--- src/rtl/ifm_mem_ctrl.sv ---
// ifm_mem_ctrl: loads one IFM into memory in raster order, then streams it back
// as (even, odd) pixel pairs using both memory ports in parallel.
`default_nettype none

module ifm_mem_ctrl #(
  parameter int DATA_WIDTH       = 32,
  parameter int IFM_SIZE         = 16,
  parameter int ADDRESS_SIZE_IFM = $clog2(IFM_SIZE*IFM_SIZE)
) (
  input  logic                        clk,
  input  logic                        reset,
  input  logic                        Start_Load,
  input  logic                        In_Valid,
  output logic                        In_Ready,
  input  logic [DATA_WIDTH-1:0]       Data_In,
  output logic                        Loaded,
  input  logic                        Start_Read,
  output logic                        Out_Valid,
  output logic [DATA_WIDTH-1:0]       Data_Out_Even,
  output logic [DATA_WIDTH-1:0]       Data_Out_Odd,
  output logic                        Read_Done,
  output logic [ADDRESS_SIZE_IFM-1:0] Address_A,
  output logic [ADDRESS_SIZE_IFM-1:0] Address_B,
  output logic                        Enable_Write_A_Mem,
  output logic                        Enable_Read_A_Mem,
  output logic                        Enable_Write_B_Mem,
  output logic                        Enable_Read_B_Mem,
  output logic [DATA_WIDTH-1:0]       Data_Input_A_Mem1,
  output logic [DATA_WIDTH-1:0]       Data_Input_B_Mem1,
  input  logic [DATA_WIDTH-1:0]       Data_Output_A_Mem1,
  input  logic [DATA_WIDTH-1:0]       Data_Output_B_Mem1
);

  localparam int N  = IFM_SIZE * IFM_SIZE;
  localparam int CW = ADDRESS_SIZE_IFM + 1;

  typedef enum logic [2:0] {
    S_IDLE  = 3'd0,
    S_LOAD  = 3'd1,
    S_FULL  = 3'd2,
    S_READ  = 3'd3,
    S_FLUSH = 3'd4
  } state_t;

  state_t                r_state;
  logic [CW-1:0]         r_wr_cnt;
  logic [CW-1:0]         r_rd_cnt;
  logic                  r_loaded;
  logic                  r_out_valid;
  logic                  r_read_done;
  logic [DATA_WIDTH-1:0] r_even_hold;
  logic [DATA_WIDTH-1:0] r_odd_hold;

  logic                        w_wr;
  logic                        w_rd;
  logic                        w_rd_last;
  logic [ADDRESS_SIZE_IFM-1:0] w_rd_addr_even;
  logic [ADDRESS_SIZE_IFM-1:0] w_rd_addr_odd;

  assign w_wr           = (r_state == S_LOAD) && In_Valid;
  assign w_rd           = (r_state == S_READ);
  assign w_rd_last      = (r_rd_cnt == CW'(N/2 - 1));
  assign w_rd_addr_even = {r_rd_cnt[ADDRESS_SIZE_IFM-2:0], 1'b0};
  assign w_rd_addr_odd  = {r_rd_cnt[ADDRESS_SIZE_IFM-2:0], 1'b1};

  always_ff @(posedge clk or negedge reset) begin
    if (!reset) begin
      r_state     <= S_IDLE;
      r_wr_cnt    <= '0;
      r_rd_cnt    <= '0;
      r_loaded    <= 1'b0;
      r_out_valid <= 1'b0;
      r_read_done <= 1'b0;
      r_even_hold <= '0;
      r_odd_hold  <= '0;
    end else begin
      r_out_valid <= w_rd;
      r_read_done <= w_rd && w_rd_last;
      if (r_out_valid) begin
        r_even_hold <= Data_Output_A_Mem1;
        r_odd_hold  <= Data_Output_B_Mem1;
      end
      case (r_state)
        S_IDLE: begin
          if (Start_Load) begin
            r_state  <= S_LOAD;
            r_wr_cnt <= '0;
            r_loaded <= 1'b0;
          end
        end
        S_LOAD: begin
          if (In_Valid) begin
            r_wr_cnt <= r_wr_cnt + 1'b1;
            if (r_wr_cnt == CW'(N - 1)) begin
              r_state  <= S_FULL;
              r_loaded <= 1'b1;
            end
          end
        end
        S_FULL: begin
          // A simultaneous load request loses to the read.
          if (Start_Read) begin
            r_state  <= S_READ;
            r_rd_cnt <= '0;
          end else if (Start_Load) begin
            r_state  <= S_LOAD;
            r_wr_cnt <= '0;
            r_loaded <= 1'b0;
          end
        end
        S_READ: begin
          r_rd_cnt <= r_rd_cnt + 1'b1;
          if (w_rd_last) r_state <= S_FLUSH;
        end
        S_FLUSH: r_state <= S_FULL;
        default: r_state <= S_IDLE;
      endcase
    end
  end

  assign In_Ready           = (r_state == S_LOAD);
  assign Loaded             = r_loaded;
  assign Out_Valid          = r_out_valid;
  assign Read_Done          = r_read_done;
  // Memory data arrives in the Out_Valid cycle; the hold registers keep it afterwards.
  assign Data_Out_Even      = r_out_valid ? Data_Output_A_Mem1 : r_even_hold;
  assign Data_Out_Odd       = r_out_valid ? Data_Output_B_Mem1 : r_odd_hold;

  assign Enable_Write_A_Mem = w_wr;
  assign Enable_Read_A_Mem  = w_rd;
  assign Enable_Write_B_Mem = 1'b0;
  assign Enable_Read_B_Mem  = w_rd;
  assign Data_Input_A_Mem1  = w_wr ? Data_In : '0;
  assign Data_Input_B_Mem1  = '0;
  assign Address_A          = w_wr ? r_wr_cnt[ADDRESS_SIZE_IFM-1:0] :
                              (w_rd ? w_rd_addr_even : '0);
  assign Address_B          = w_rd ? w_rd_addr_odd : '0;

endmodule

`default_nettype wire

--- config.mk ---
export PLATFORM = ihp-sg13g2
export DESIGN_NAME = ifm_mem_ctrl
export DESIGN_NICKNAME = d
export VERILOG_FILES = /design/src/rtl/ifm_mem_ctrl.sv
export SDC_FILE = /design/constraint.sdc
export NUM_CORES = 1
export LEC_CHECK = 0
export ABC_AREA = 1
export BUFFER_PORTS_ARGS = -buffer_cell sg13g2_buf_2
export CORE_MARGIN = 17
export CORE_UTILIZATION = 46
export CTS_CLUSTER_DIAMETER = 80
export DETAILED_ROUTE_END_ITERATION = 10
export PLACE_DENSITY = 0.83
export SLEW_MARGIN = 40
export SYNTH_ARGS = -nofsm -noshare
export SYNTH_HDL_FRONTEND = slang
export SYNTH_SLANG_ARGS = --single-unit
--- constraint.sdc ---
create_clock -name clk -period 1.3 [get_ports clk]
set_input_delay 0.325 -clock clk [delete_from_list [all_inputs] [get_ports clk]]
set_output_delay 0.325 -clock clk [all_outputs]
set_load 0.1 [all_outputs]
==> parameters.txt, run 1 <==
Parameter                              Value

Place
  RePlAce Congestion    between 0.6 and 0.7
  DPL Wire Length    between 20000 and 25000 um
  Place WS    -0.0676 ns
  Placed Instances    625
  Number of input and output port buffers inserted    around 220

Yosys
  Register area share after synthesis    around 60%
  Register bit count reported by yosys    about 90
  Synthesized area divided by synthesized cell count    19.8 um2
  Distinct cell type count after synthesis    25
  Summed instance area of the synthesized netlist    7240 um2
  Number of warnings issued by yosys    1
  Number of instances in the synthesized netlist    roughly 370

Clock network
  Clock buffer count from CTS    17
  H-tree levels    4
  Root Buffer Master    buf_4
  Clock tree buffer depth    2
  Count of instances resized after the clock tree is built    roughly 130
  Sinks on the clock net    88
  Number of buffers added for setup after CTS    84
  Hold-fix buffer count after cts    0

Floorplan
  Height of the die    between 150 and 200 um
  Site Rows    32
  Width of the chip    ~160 um
  Initial standard-cell utilization of the core    47.9%
  Number of ports placed on the die boundary    approximately 250

Run status
  Last step reached    4_1_cts
  Tool error    [ERROR DPL-0038] Utilization greater than 100%, impossible to legalize
  Run status    did not finish
[synthesized netlist by cell type]
cell type | count | area share (%)
a21o_1 | 7 | 1.2
nand4_1 | 2 | 0.30
nand3b_1 | 1 | 0.18
nor2_1 | 20 | 2.0
and3_1 | 1 | 0.18
inv_2 | 1 | 0.10
a22oi_1 | 2 | 0.30
a21oi_1 | 13 | 1.6
buf_1 | 47 | 4.7
dfrbpq_1 | 88 | 60
tielo | 1 | 0.10
nor2b_2 | 1 | 0.18
nor2b_1 | 34 | 4.3
nand2_1 | 20 | 2.0
o21ai_1 | 12 | 1.5
nor2_2 | 3 | 0.45
nand3_1 | 12 | 1.5
inv_4 | 1 | 0.15
mux2_1 | 64 | 16
nand2b_1 | 4 | 0.50
and2_1 | 1 | 0.13
inv_1 | 26 | 2.0
nor3_1 | 2 | 0.25
nor3_2 | 2 | 0.45
nor4_2 | 1 | 0.30
[through the flow]
step,utilization [%],area (um2)
2_1_floorplan,-,7820
3_3_place_gp,89.6,13500
3_5_place_dp,89.6,13500
[cell families after synthesis]
family,count (synthesis),synth area share [%]
and+or+nand+nor,104,12.7
DFF,88,59.6
buffers and inverters,75,6.92
muxes,64,16.0
AOI/OAI and AO/OA,34,4.66
other,1,0.100
==> inputs of run 2 (changes only) <==
CORE_UTILIZATION = 39   (was 46)
CTS_CLUSTER_DIAMETER = default   (was 80)
PLACE_DENSITY = default   (was 0.83)
PLACE_DENSITY_LB_ADDON = 0.15   (was default)
==> run 2 against run 1 <==
Against the previous run:
- the flow now finishes, with violations (max-fanout violations, negative setup slack)
- area after synthesis stayed put
- synthesized cell count is the same
==> parameters.txt, run 2 <==
Parameter                              Value

Yosys
  Leading area contributor after synthesis    dfrbpq_1 (unchanged)
  Most used standard cell by instance count after synthesis    dfrbpq_1 (unchanged)
  Register area share after synthesis    59.6% (unchanged)
  Register bit count reported by yosys    88 (unchanged)
  Distinct cell type count after synthesis    25 (unchanged)
  Synthesized area divided by synthesized cell count    19.8 um2 (unchanged)
  Number of warnings issued by yosys    1 (unchanged)
  Most frequent cells after synthesis    dfrbpq_1 (88), mux2_1 (64), buf_1 (47) (unchanged)
  Summed instance area of the synthesized netlist    7240 um2 (unchanged)
  Area share of the largest cell type after synthesis    59.6% (unchanged)
  Top flip-flop cell by instance count after synthesis    dfrbpq_1 (unchanged)
  Number of instances in the synthesized netlist    366 (unchanged)
  Main area contributors after synthesis    dfrbpq_1 (60%), mux2_1 (16%), buf_1 (4.7%), nor2b_1 (4.3%), nand2_1 (2.0%) (unchanged)

Clock network
  Clock latency reported for the late side of the worst-skew pair    around 0.33 ns
  H-tree levels    4 (unchanged)
  Sinks on the clock net    88 (unchanged)
  Clock buffer count from CTS    17 (unchanged)
  CTS clock-pin slew for the worst setup and hold paths    0.04 ns
  CTS tree    built
  Hold-fix buffer count after cts    0 (unchanged)
  Clock tree buffer depth    2 (unchanged)
  Root Buffer Master    buf_4 (unchanged)

Drt
  Vias per Instance    around 5.3
  Routed via count    4043
  Routed length per placed instance    between 30 and 40 um
  Antenna-violating nets left    0
  Violation count after the first detailed-routing iteration    roughly 260
  Total routed wirelength    26000 um
  DRC errors left    0
  Detailed Routing Iterations Pass 1    4

Run status
  Run status    complete, but fails checks (was did not finish)
  Failing checks    max-fanout violations, negative setup slack

STA
  Count of pins over their slew limit    0
  Period Utilization, post-route    120%
  Setup violation total in the final timing report    114
  Setup slack of the critical path after layout    -0.254 ns
  F_max    0.643 GHz
  Pins over their fanout limit    1
  Setup TNS    -19.80 ns
  Unrepaired setup endpoints after global routing    yes
  Final hold violations    0
  Tmin final    1.55 ns
  Post-Route Skew    ~0.0062 ns
  Transition at the pin with the smallest max-transition slack    0.284 ns
  Worst relative slew slack    ~89%

Layout
  Most common library cell in the layout ignoring fill and taps    buf_16
  # nets final    about 850
  Ratio of cells with drive above 1 in the final layout    about 58%
  Utilization after layout    about 90%
  Synthesis-to-finish area growth    123%
  Top library cells by usage in the layout, fill and taps aside    buf_16 (127), buf_2 (124), buf_1 (100)
  Registers with the most flip-flops    r_even_hold (32), r_odd_hold (32)
  Number of diodes added for antenna fixing    0
  Fillcell total    about 400

Worst setup path
  Crit Path Category    flip-flop to primary output
  Crit path cell chain    nor3_2 > inv_2 > nor2_2 > buf_2 > buf_8 > a21o_2 > buf_16
  Delay of the slowest cell on the worst path    around 0.21 ns
  Signal arrival time at the worst endpoint    roughly 1.2 ns
  Crit end category    primary output
  Largest driver fanout on the critical path    5
  Cell family contributing the most delay on the critical path    buffers and inverters
  Number of cell instances on the worst register-to-register path    13
  Count of buffering cells on the critical path with inverters included    4
  Crit Reg-Reg Endpoint    r_even_hold[31]$_DFF_PN0_
  Total stage count of the critical path    7
  Type of element launching the critical path    flip-flop
  CP required    0.98 ns
  Crit-path slowest cell    dfrbpq_2
  R2R Path Start    Out_Valid$_DFF_PN0_
  Worst R2R Setup Slack    -0.11 ns
  Startpoint of the most critical setup path    r_state[2]$_DFFE_PN0P_
  Crit path to    Address_A[6]

Place
  Number of input and output port buffers inserted    219 (unchanged)
  RePlAce Congestion    0.612 (was 0.631)
  DPL Wire Length    17200 um (was 21100 um)

Global routing
  Total global-route track usage    between 10 and 15%
  Number of global-route vias before repair    approximately 4100
  Remaining global-route overflow    0
  Initial antenna violation count    0
  Global-route wire length before repair    around 34000 um
  Largest net degree at the start of global routing    17

Power and ir drop
  Total power divided by cell area    ~420 nW/um2
  Static power due to leakage    between 0.3 and 0.4 uW
  Worst supply voltage drop on vdd    between 0.008 and 0.009 V

Floorplan
  Die Footprint    approximately 29000 um2
  Core ar.    about 18000 um2
  Width of the chip    170 um (was 159 um)
  Initial standard-cell utilization of the core    40.3% (was 47.9%)
  Number of well taps    0
  Height of the die    170 um (was 159 um)
  Number of ports placed on the die boundary    253 (unchanged)
  Site Rows    35 (was 32)

Worst hold path
  Hold Crit Class    primary input to flip-flop

Flow run
  Total of max-cap violations    0
[run 2: cell counts after synthesis]
No cell type changed its count.
[run 2: cells by family after synthesis]
family                 after synthesis  share of synthesized area, %
muxes                               64                          16.0
other                                1                         0.100
buffers and inverters               75                          6.92
AOI/OAI and AO/OA                   34                          4.66
DFF                                 88                          59.6
and+or+nand+nor                    104                          12.7
[run 2: area by class of cell]
cell class | count | area [um2] | area share, %
timing repair buffer | 374 | 8210 | 50.8
clock buffer | 23 | 435 | 2.69
clock inverter | 8 | 43.5 | 0.269
inverter | 28 | 174 | 1.08
sequential | 88 | 4320 | 26.7
tie | 33 | 240 | 1.48
multi-input combinational | 202 | 2750 | 17.0
[run 2: how the worst min path moves through the flow]
stage | startpoint | endpoint | slack [ns] | depth (start not counted)
after CTS | Data_Output_A_Mem1[29] | r_even_hold[29]$_DFF_PN0_ | 0.20 | 2
after detailed placement | r_wr_cnt[6]$_DFFE_PN0P_ | r_wr_cnt[6]$_DFFE_PN0P_ | 0.29 | 2
after global placement | r_rd_cnt[8]$_DFFE_PN0P_ | r_rd_cnt[8]$_DFFE_PN0P_ | 0.28 | 2
final | Data_Output_A_Mem1[15] | r_even_hold[15]$_DFF_PN0_ | 0.22 | 2
after global routing | Data_Output_A_Mem1[15] | r_even_hold[15]$_DFF_PN0_ | 0.20 | 2
after floorplan | r_wr_cnt[6]$_DFFE_PN0P_ | r_wr_cnt[6]$_DFFE_PN0P_ | 0.27 | 2
[run 2: power by group]
| part | internal [uW] | switching, uW | total (uW) |
|---|---|---|---|
| clock | 998 | 777 | 1770 |
| sequential | 3640 | 23.0 | 3660 |
| combinational | 557 | 750 | 1310 |
| total | 5190 | 1550 | 6740 |
[run 2: per-layer routing]
layer | track usage, % | wire length, um | vias to the layer above
Metal2 | 30.0 | 15600 | 1955
Metal1 | - | - | 1989
Metal3 | 15.1 | 9720 | 99
Metal4 | 0.0627 | 613 | 0
Metal5 | 0 | 0 | -
[run 2: stage by stage]
| step | power [uW] | setup slack (ns) | std cells | hold slack, ns | instance area, um2 |
|---|---|---|---|---|---|
| finish | 6740 | -0.254 | 756 | 0.220 | 16200 |
| global route | 6920 | -0.348 | 756 | 0.196 | 16200 |
| CTS | 6680 | -0.265 | 719 | 0.202 | 15500 |
| detailed placement | 4880 | 0.0163 | 636 | 0.294 | 13600 |
| global placement | 4860 | 0.0437 | 636 | 0.284 | 13600 |
| floorplan | 4350 | -0.630 | 398 | 0.272 | 7820 |
[run 2: timing repair]
item | CTS | global route
gates resized for setup | 120 | 60
gates cloned | 0 | 0
setup buffers | 53 | 48
setup endpoints to repair | 116 | 127
pin swaps | 5 | 11
Note: power is estimated with default switching activity, not from simulation.
==> inputs of run 3 (changes only) <==
clock period = 1.9 ns   (was 1.3 ns; I/O delays follow)
==> run 3 against run 2 <==
Against the previous run:
- the flow finishes with violations (max-fanout violations)
- die area did not move
- combinational power decreased by 55%
- core utilization shrank 27 points
- critical endpoint is now Address_A[3]
- total power down 37%
- non-clock buffer count fell by 108
- global-route usage fell by 2.6 points
==> parameters.txt, run 3 (synthesized netlist as in run 2, its figures left out) <==
Parameter                              Value

Clock network
  Clock buffer count from CTS    17 (unchanged)
  Hold-fix buffer count after cts    0 (unchanged)
  Root Buffer Master    buf_4 (unchanged)
  H-tree levels    4 (unchanged)
  Clock tree buffer depth    2 (unchanged)
  CTS tree    built (unchanged)
  Clock latency reported for the late side of the worst-skew pair    0.33 ns (about the same)
  Sinks on the clock net    88 (unchanged)
  CTS clock-pin slew for the worst setup and hold paths    0.04 ns (about the same)

Run status
  Failing checks    max-fanout violations (was max-fanout violations, negative setup slack)
  Run status    complete, but fails checks (unchanged)

STA
  Transition at the pin with the smallest max-transition slack    0.373 ns (was 0.284 ns)
  Unrepaired setup endpoints after global routing    no (was yes)
  Count of pins over their slew limit    0 (unchanged)
  Period Utilization, post-route    between 90 and 100%
  Worst relative slew slack    85.1% (was 88.7%)
  Post-Route Skew    0.00738 ns (was 0.00623 ns)
  Pins over their fanout limit    1 (unchanged)
  Setup TNS    0 ns (was -19.80 ns)
  F_max    0.561 GHz
  Setup violation total in the final timing report    0 (was 114)
  Final hold violations    0 (unchanged)
  Tmin final    between 1.5 and 2 ns

Worst setup path
  Crit path cell chain    inv_1 > nor3_2 > inv_2 > buf_1 > nor2_2 > a21o_2 > buf_4 (was nor3_2 > inv_2 > nor2_2 > buf_2 > buf_8 > a21o_2 > buf_16)
  R2R Path Start    r_state[0]$_DFFE_PN0P_ (was Out_Valid$_DFF_PN0_)
  Type of element launching the critical path    flip-flop (unchanged)
  Crit end category    primary output (unchanged)
  Cell family contributing the most delay on the critical path    buffers and inverters (unchanged)
  Signal arrival time at the worst endpoint    1.31 ns (was 1.23 ns)
  Crit Path Category    flip-flop to primary output (unchanged)
  Startpoint of the most critical setup path    r_state[1]$_DFFE_PN0P_ (was r_state[2]$_DFFE_PN0P_)
  Worst R2R Setup Slack    0.51 ns (was -0.11 ns)
  Largest driver fanout on the critical path    6 (was 5)
  CP required    1.42 ns (was 0.98 ns)
  Count of buffering cells on the critical path with inverters included    4 (unchanged)
  Delay of the slowest cell on the worst path    0.24 ns (was 0.21 ns)
  Crit-path slowest cell    dfrbpq_1 (was dfrbpq_2)

Place
  DPL Wire Length    15900 um (was 17200 um)
  RePlAce Congestion    0.595 (was 0.612)
  Cell area after placement    10700 um2 (was 13600 um2)
  Number of input and output port buffers inserted    219 (unchanged)

Floorplan
  Number of well taps    0 (unchanged)
  Initial standard-cell utilization of the core    40.3% (unchanged)
  Width of the chip    170 um (unchanged)
  Core ar.    18000 um2 (unchanged)
  Height of the die    170 um (unchanged)
  Number of ports placed on the die boundary    253 (unchanged)
  Site Rows    35 (unchanged)
  Die Footprint    29000 um2 (unchanged)

Flow run
  Total of max-cap violations    0 (unchanged)

Drt
  DRC errors left    0 (unchanged)
  Violation count after the first detailed-routing iteration    156 (was 255)
  Highest Signal Layer    Metal4 (unchanged)
  Total routed wirelength    18500 um (was 26000 um)
  Total Metal3 wirelength after detailed routing    8340 um (was 9720 um)
  Detail Route Metal4 WL    98 um (was 613 um)
  Routed length per placed instance    28.4 um (was 34.3 um)
  Detailed Routing Iterations Pass 1    4 (unchanged)
  Vias per Instance    5.04 (was 5.35)
  Post-route Metal2 wirelength    10000 um (was 15600 um)
  Routed via count    3269 (was 4043)
  Antenna-violating nets left    0 (unchanged)

Power and ir drop
  Total power divided by cell area    377 nW/um2 (was 417 nW/um2)
  Worst supply voltage drop on vdd    0.00691 V (was 0.00828 V)
  Static power due to leakage    0.532 uW (was 0.394 uW)

Global routing
  Total global-route track usage    8.26% (was 10.8%)
  Remaining global-route overflow    0 (unchanged)
  Initial antenna violation count    0 (unchanged)
  Number of global-route vias before repair    3634 (was 4104)
  Largest net degree at the start of global routing    17 (unchanged)
  Global-route wire length before repair    26600 um (was 34200 um)

Worst hold path
  Startpoint of the most critical hold path    Loaded$_DFFE_PN0P_ (was Data_Output_A_Mem1[15])
  Hold Crit Class    flip-flop to flip-flop (was primary input to flip-flop)

Layout
  Post-route cell area    11300 um2 (was 16200 um2)
  Top library cells by usage in the layout, fill and taps aside    buf_2 (187), dfrbpq_1 (86), mux2_1 (64) (was buf_16 (127), buf_2 (124), buf_1 (100))
  Fillcell total    898 (was 404)
  Synthesis-to-finish area growth    56.1% (was 123%)
  Registers with the most flip-flops    r_even_hold (32), r_odd_hold (32) (unchanged)
  # nets final    737 (was 845)
  Ratio of cells with drive above 1 in the final layout    47.0% (was 57.5%)
  Most common library cell in the layout ignoring fill and taps    buf_2 (was buf_16)
  Number of diodes added for antenna fixing    0 (unchanged)
==> run 3: path summary, 6_finish.rpt <==
kind / endpoint / cells after the start
max: Address_A[3] / 7
min: Loaded$_DFFE_PN0P_ / 2
max reg2reg: r_wr_cnt[5]$_DFFE_PN0P_ / 8
min reg2reg: Loaded$_DFFE_PN0P_ / 2
max in group asynchronous: r_odd_hold[10]$_DFF_PN0_ / 3
min in group asynchronous: r_even_hold[22]$_DFF_PN0_ / 1
==> run 3: through the flow <==
step | worst slack [ns] | hold WS [ns] | std cells | utilization [%] | power (uW)
floorplan | -0.180 | 0.272 | 398 | - | 2970
global route | 0.00115 | 0.308 | 649 | 62.8 | 4380
CTS | 0.00125 | 0.297 | 645 | 62.3 | 4290
global placement | 0.149 | 0.284 | 612 | 59.5 | 3110
finish | 0.116 | 0.296 | 649 | 62.8 | 4260
detailed placement | 0.113 | 0.286 | 612 | 59.5 | 3120
==> run 3: routing by layer <==
metal	vias to the layer above	GRT usage (%)
Metal1	1763	-
Metal2	1481	20.2
Metal3	25	13.5
Metal4	0	0
Metal5	-	0
==> run 3: final cells by class <==
type                            instances  area [um2]  share of cell area, %
Sequential cell                        88        4310                   38.2
Timing Repair Buffer                  266        3510                   31.1
Multi-Input combinational cell        202        2570                   22.8
Clock buffer                           24         443                   3.92
Tie cell                               33         240                   2.12
Inverter                               28         169                   1.49
Clock inverter                          8        43.5                  0.386
==> run 3: what timing repair did <==
action                                 CTS  global route
resized for setup                        5            16
endpoints found under the hold margin    0             0
setup endpoints to repair               20            44
pin swaps                                1             1
setup buffers                            1             5
==> run 3: worst min-delay path, stage by stage (launching register included) <==
cell and delay, ns:
dfrbpq_1 0.18, nand2_1 0.04, nand2_1 0.04
==> run 3: where the power goes <==
group	switching, uW	internal, uW
registers	11.3	2490
logic	448	146
clock network	480	688
total	939	3320
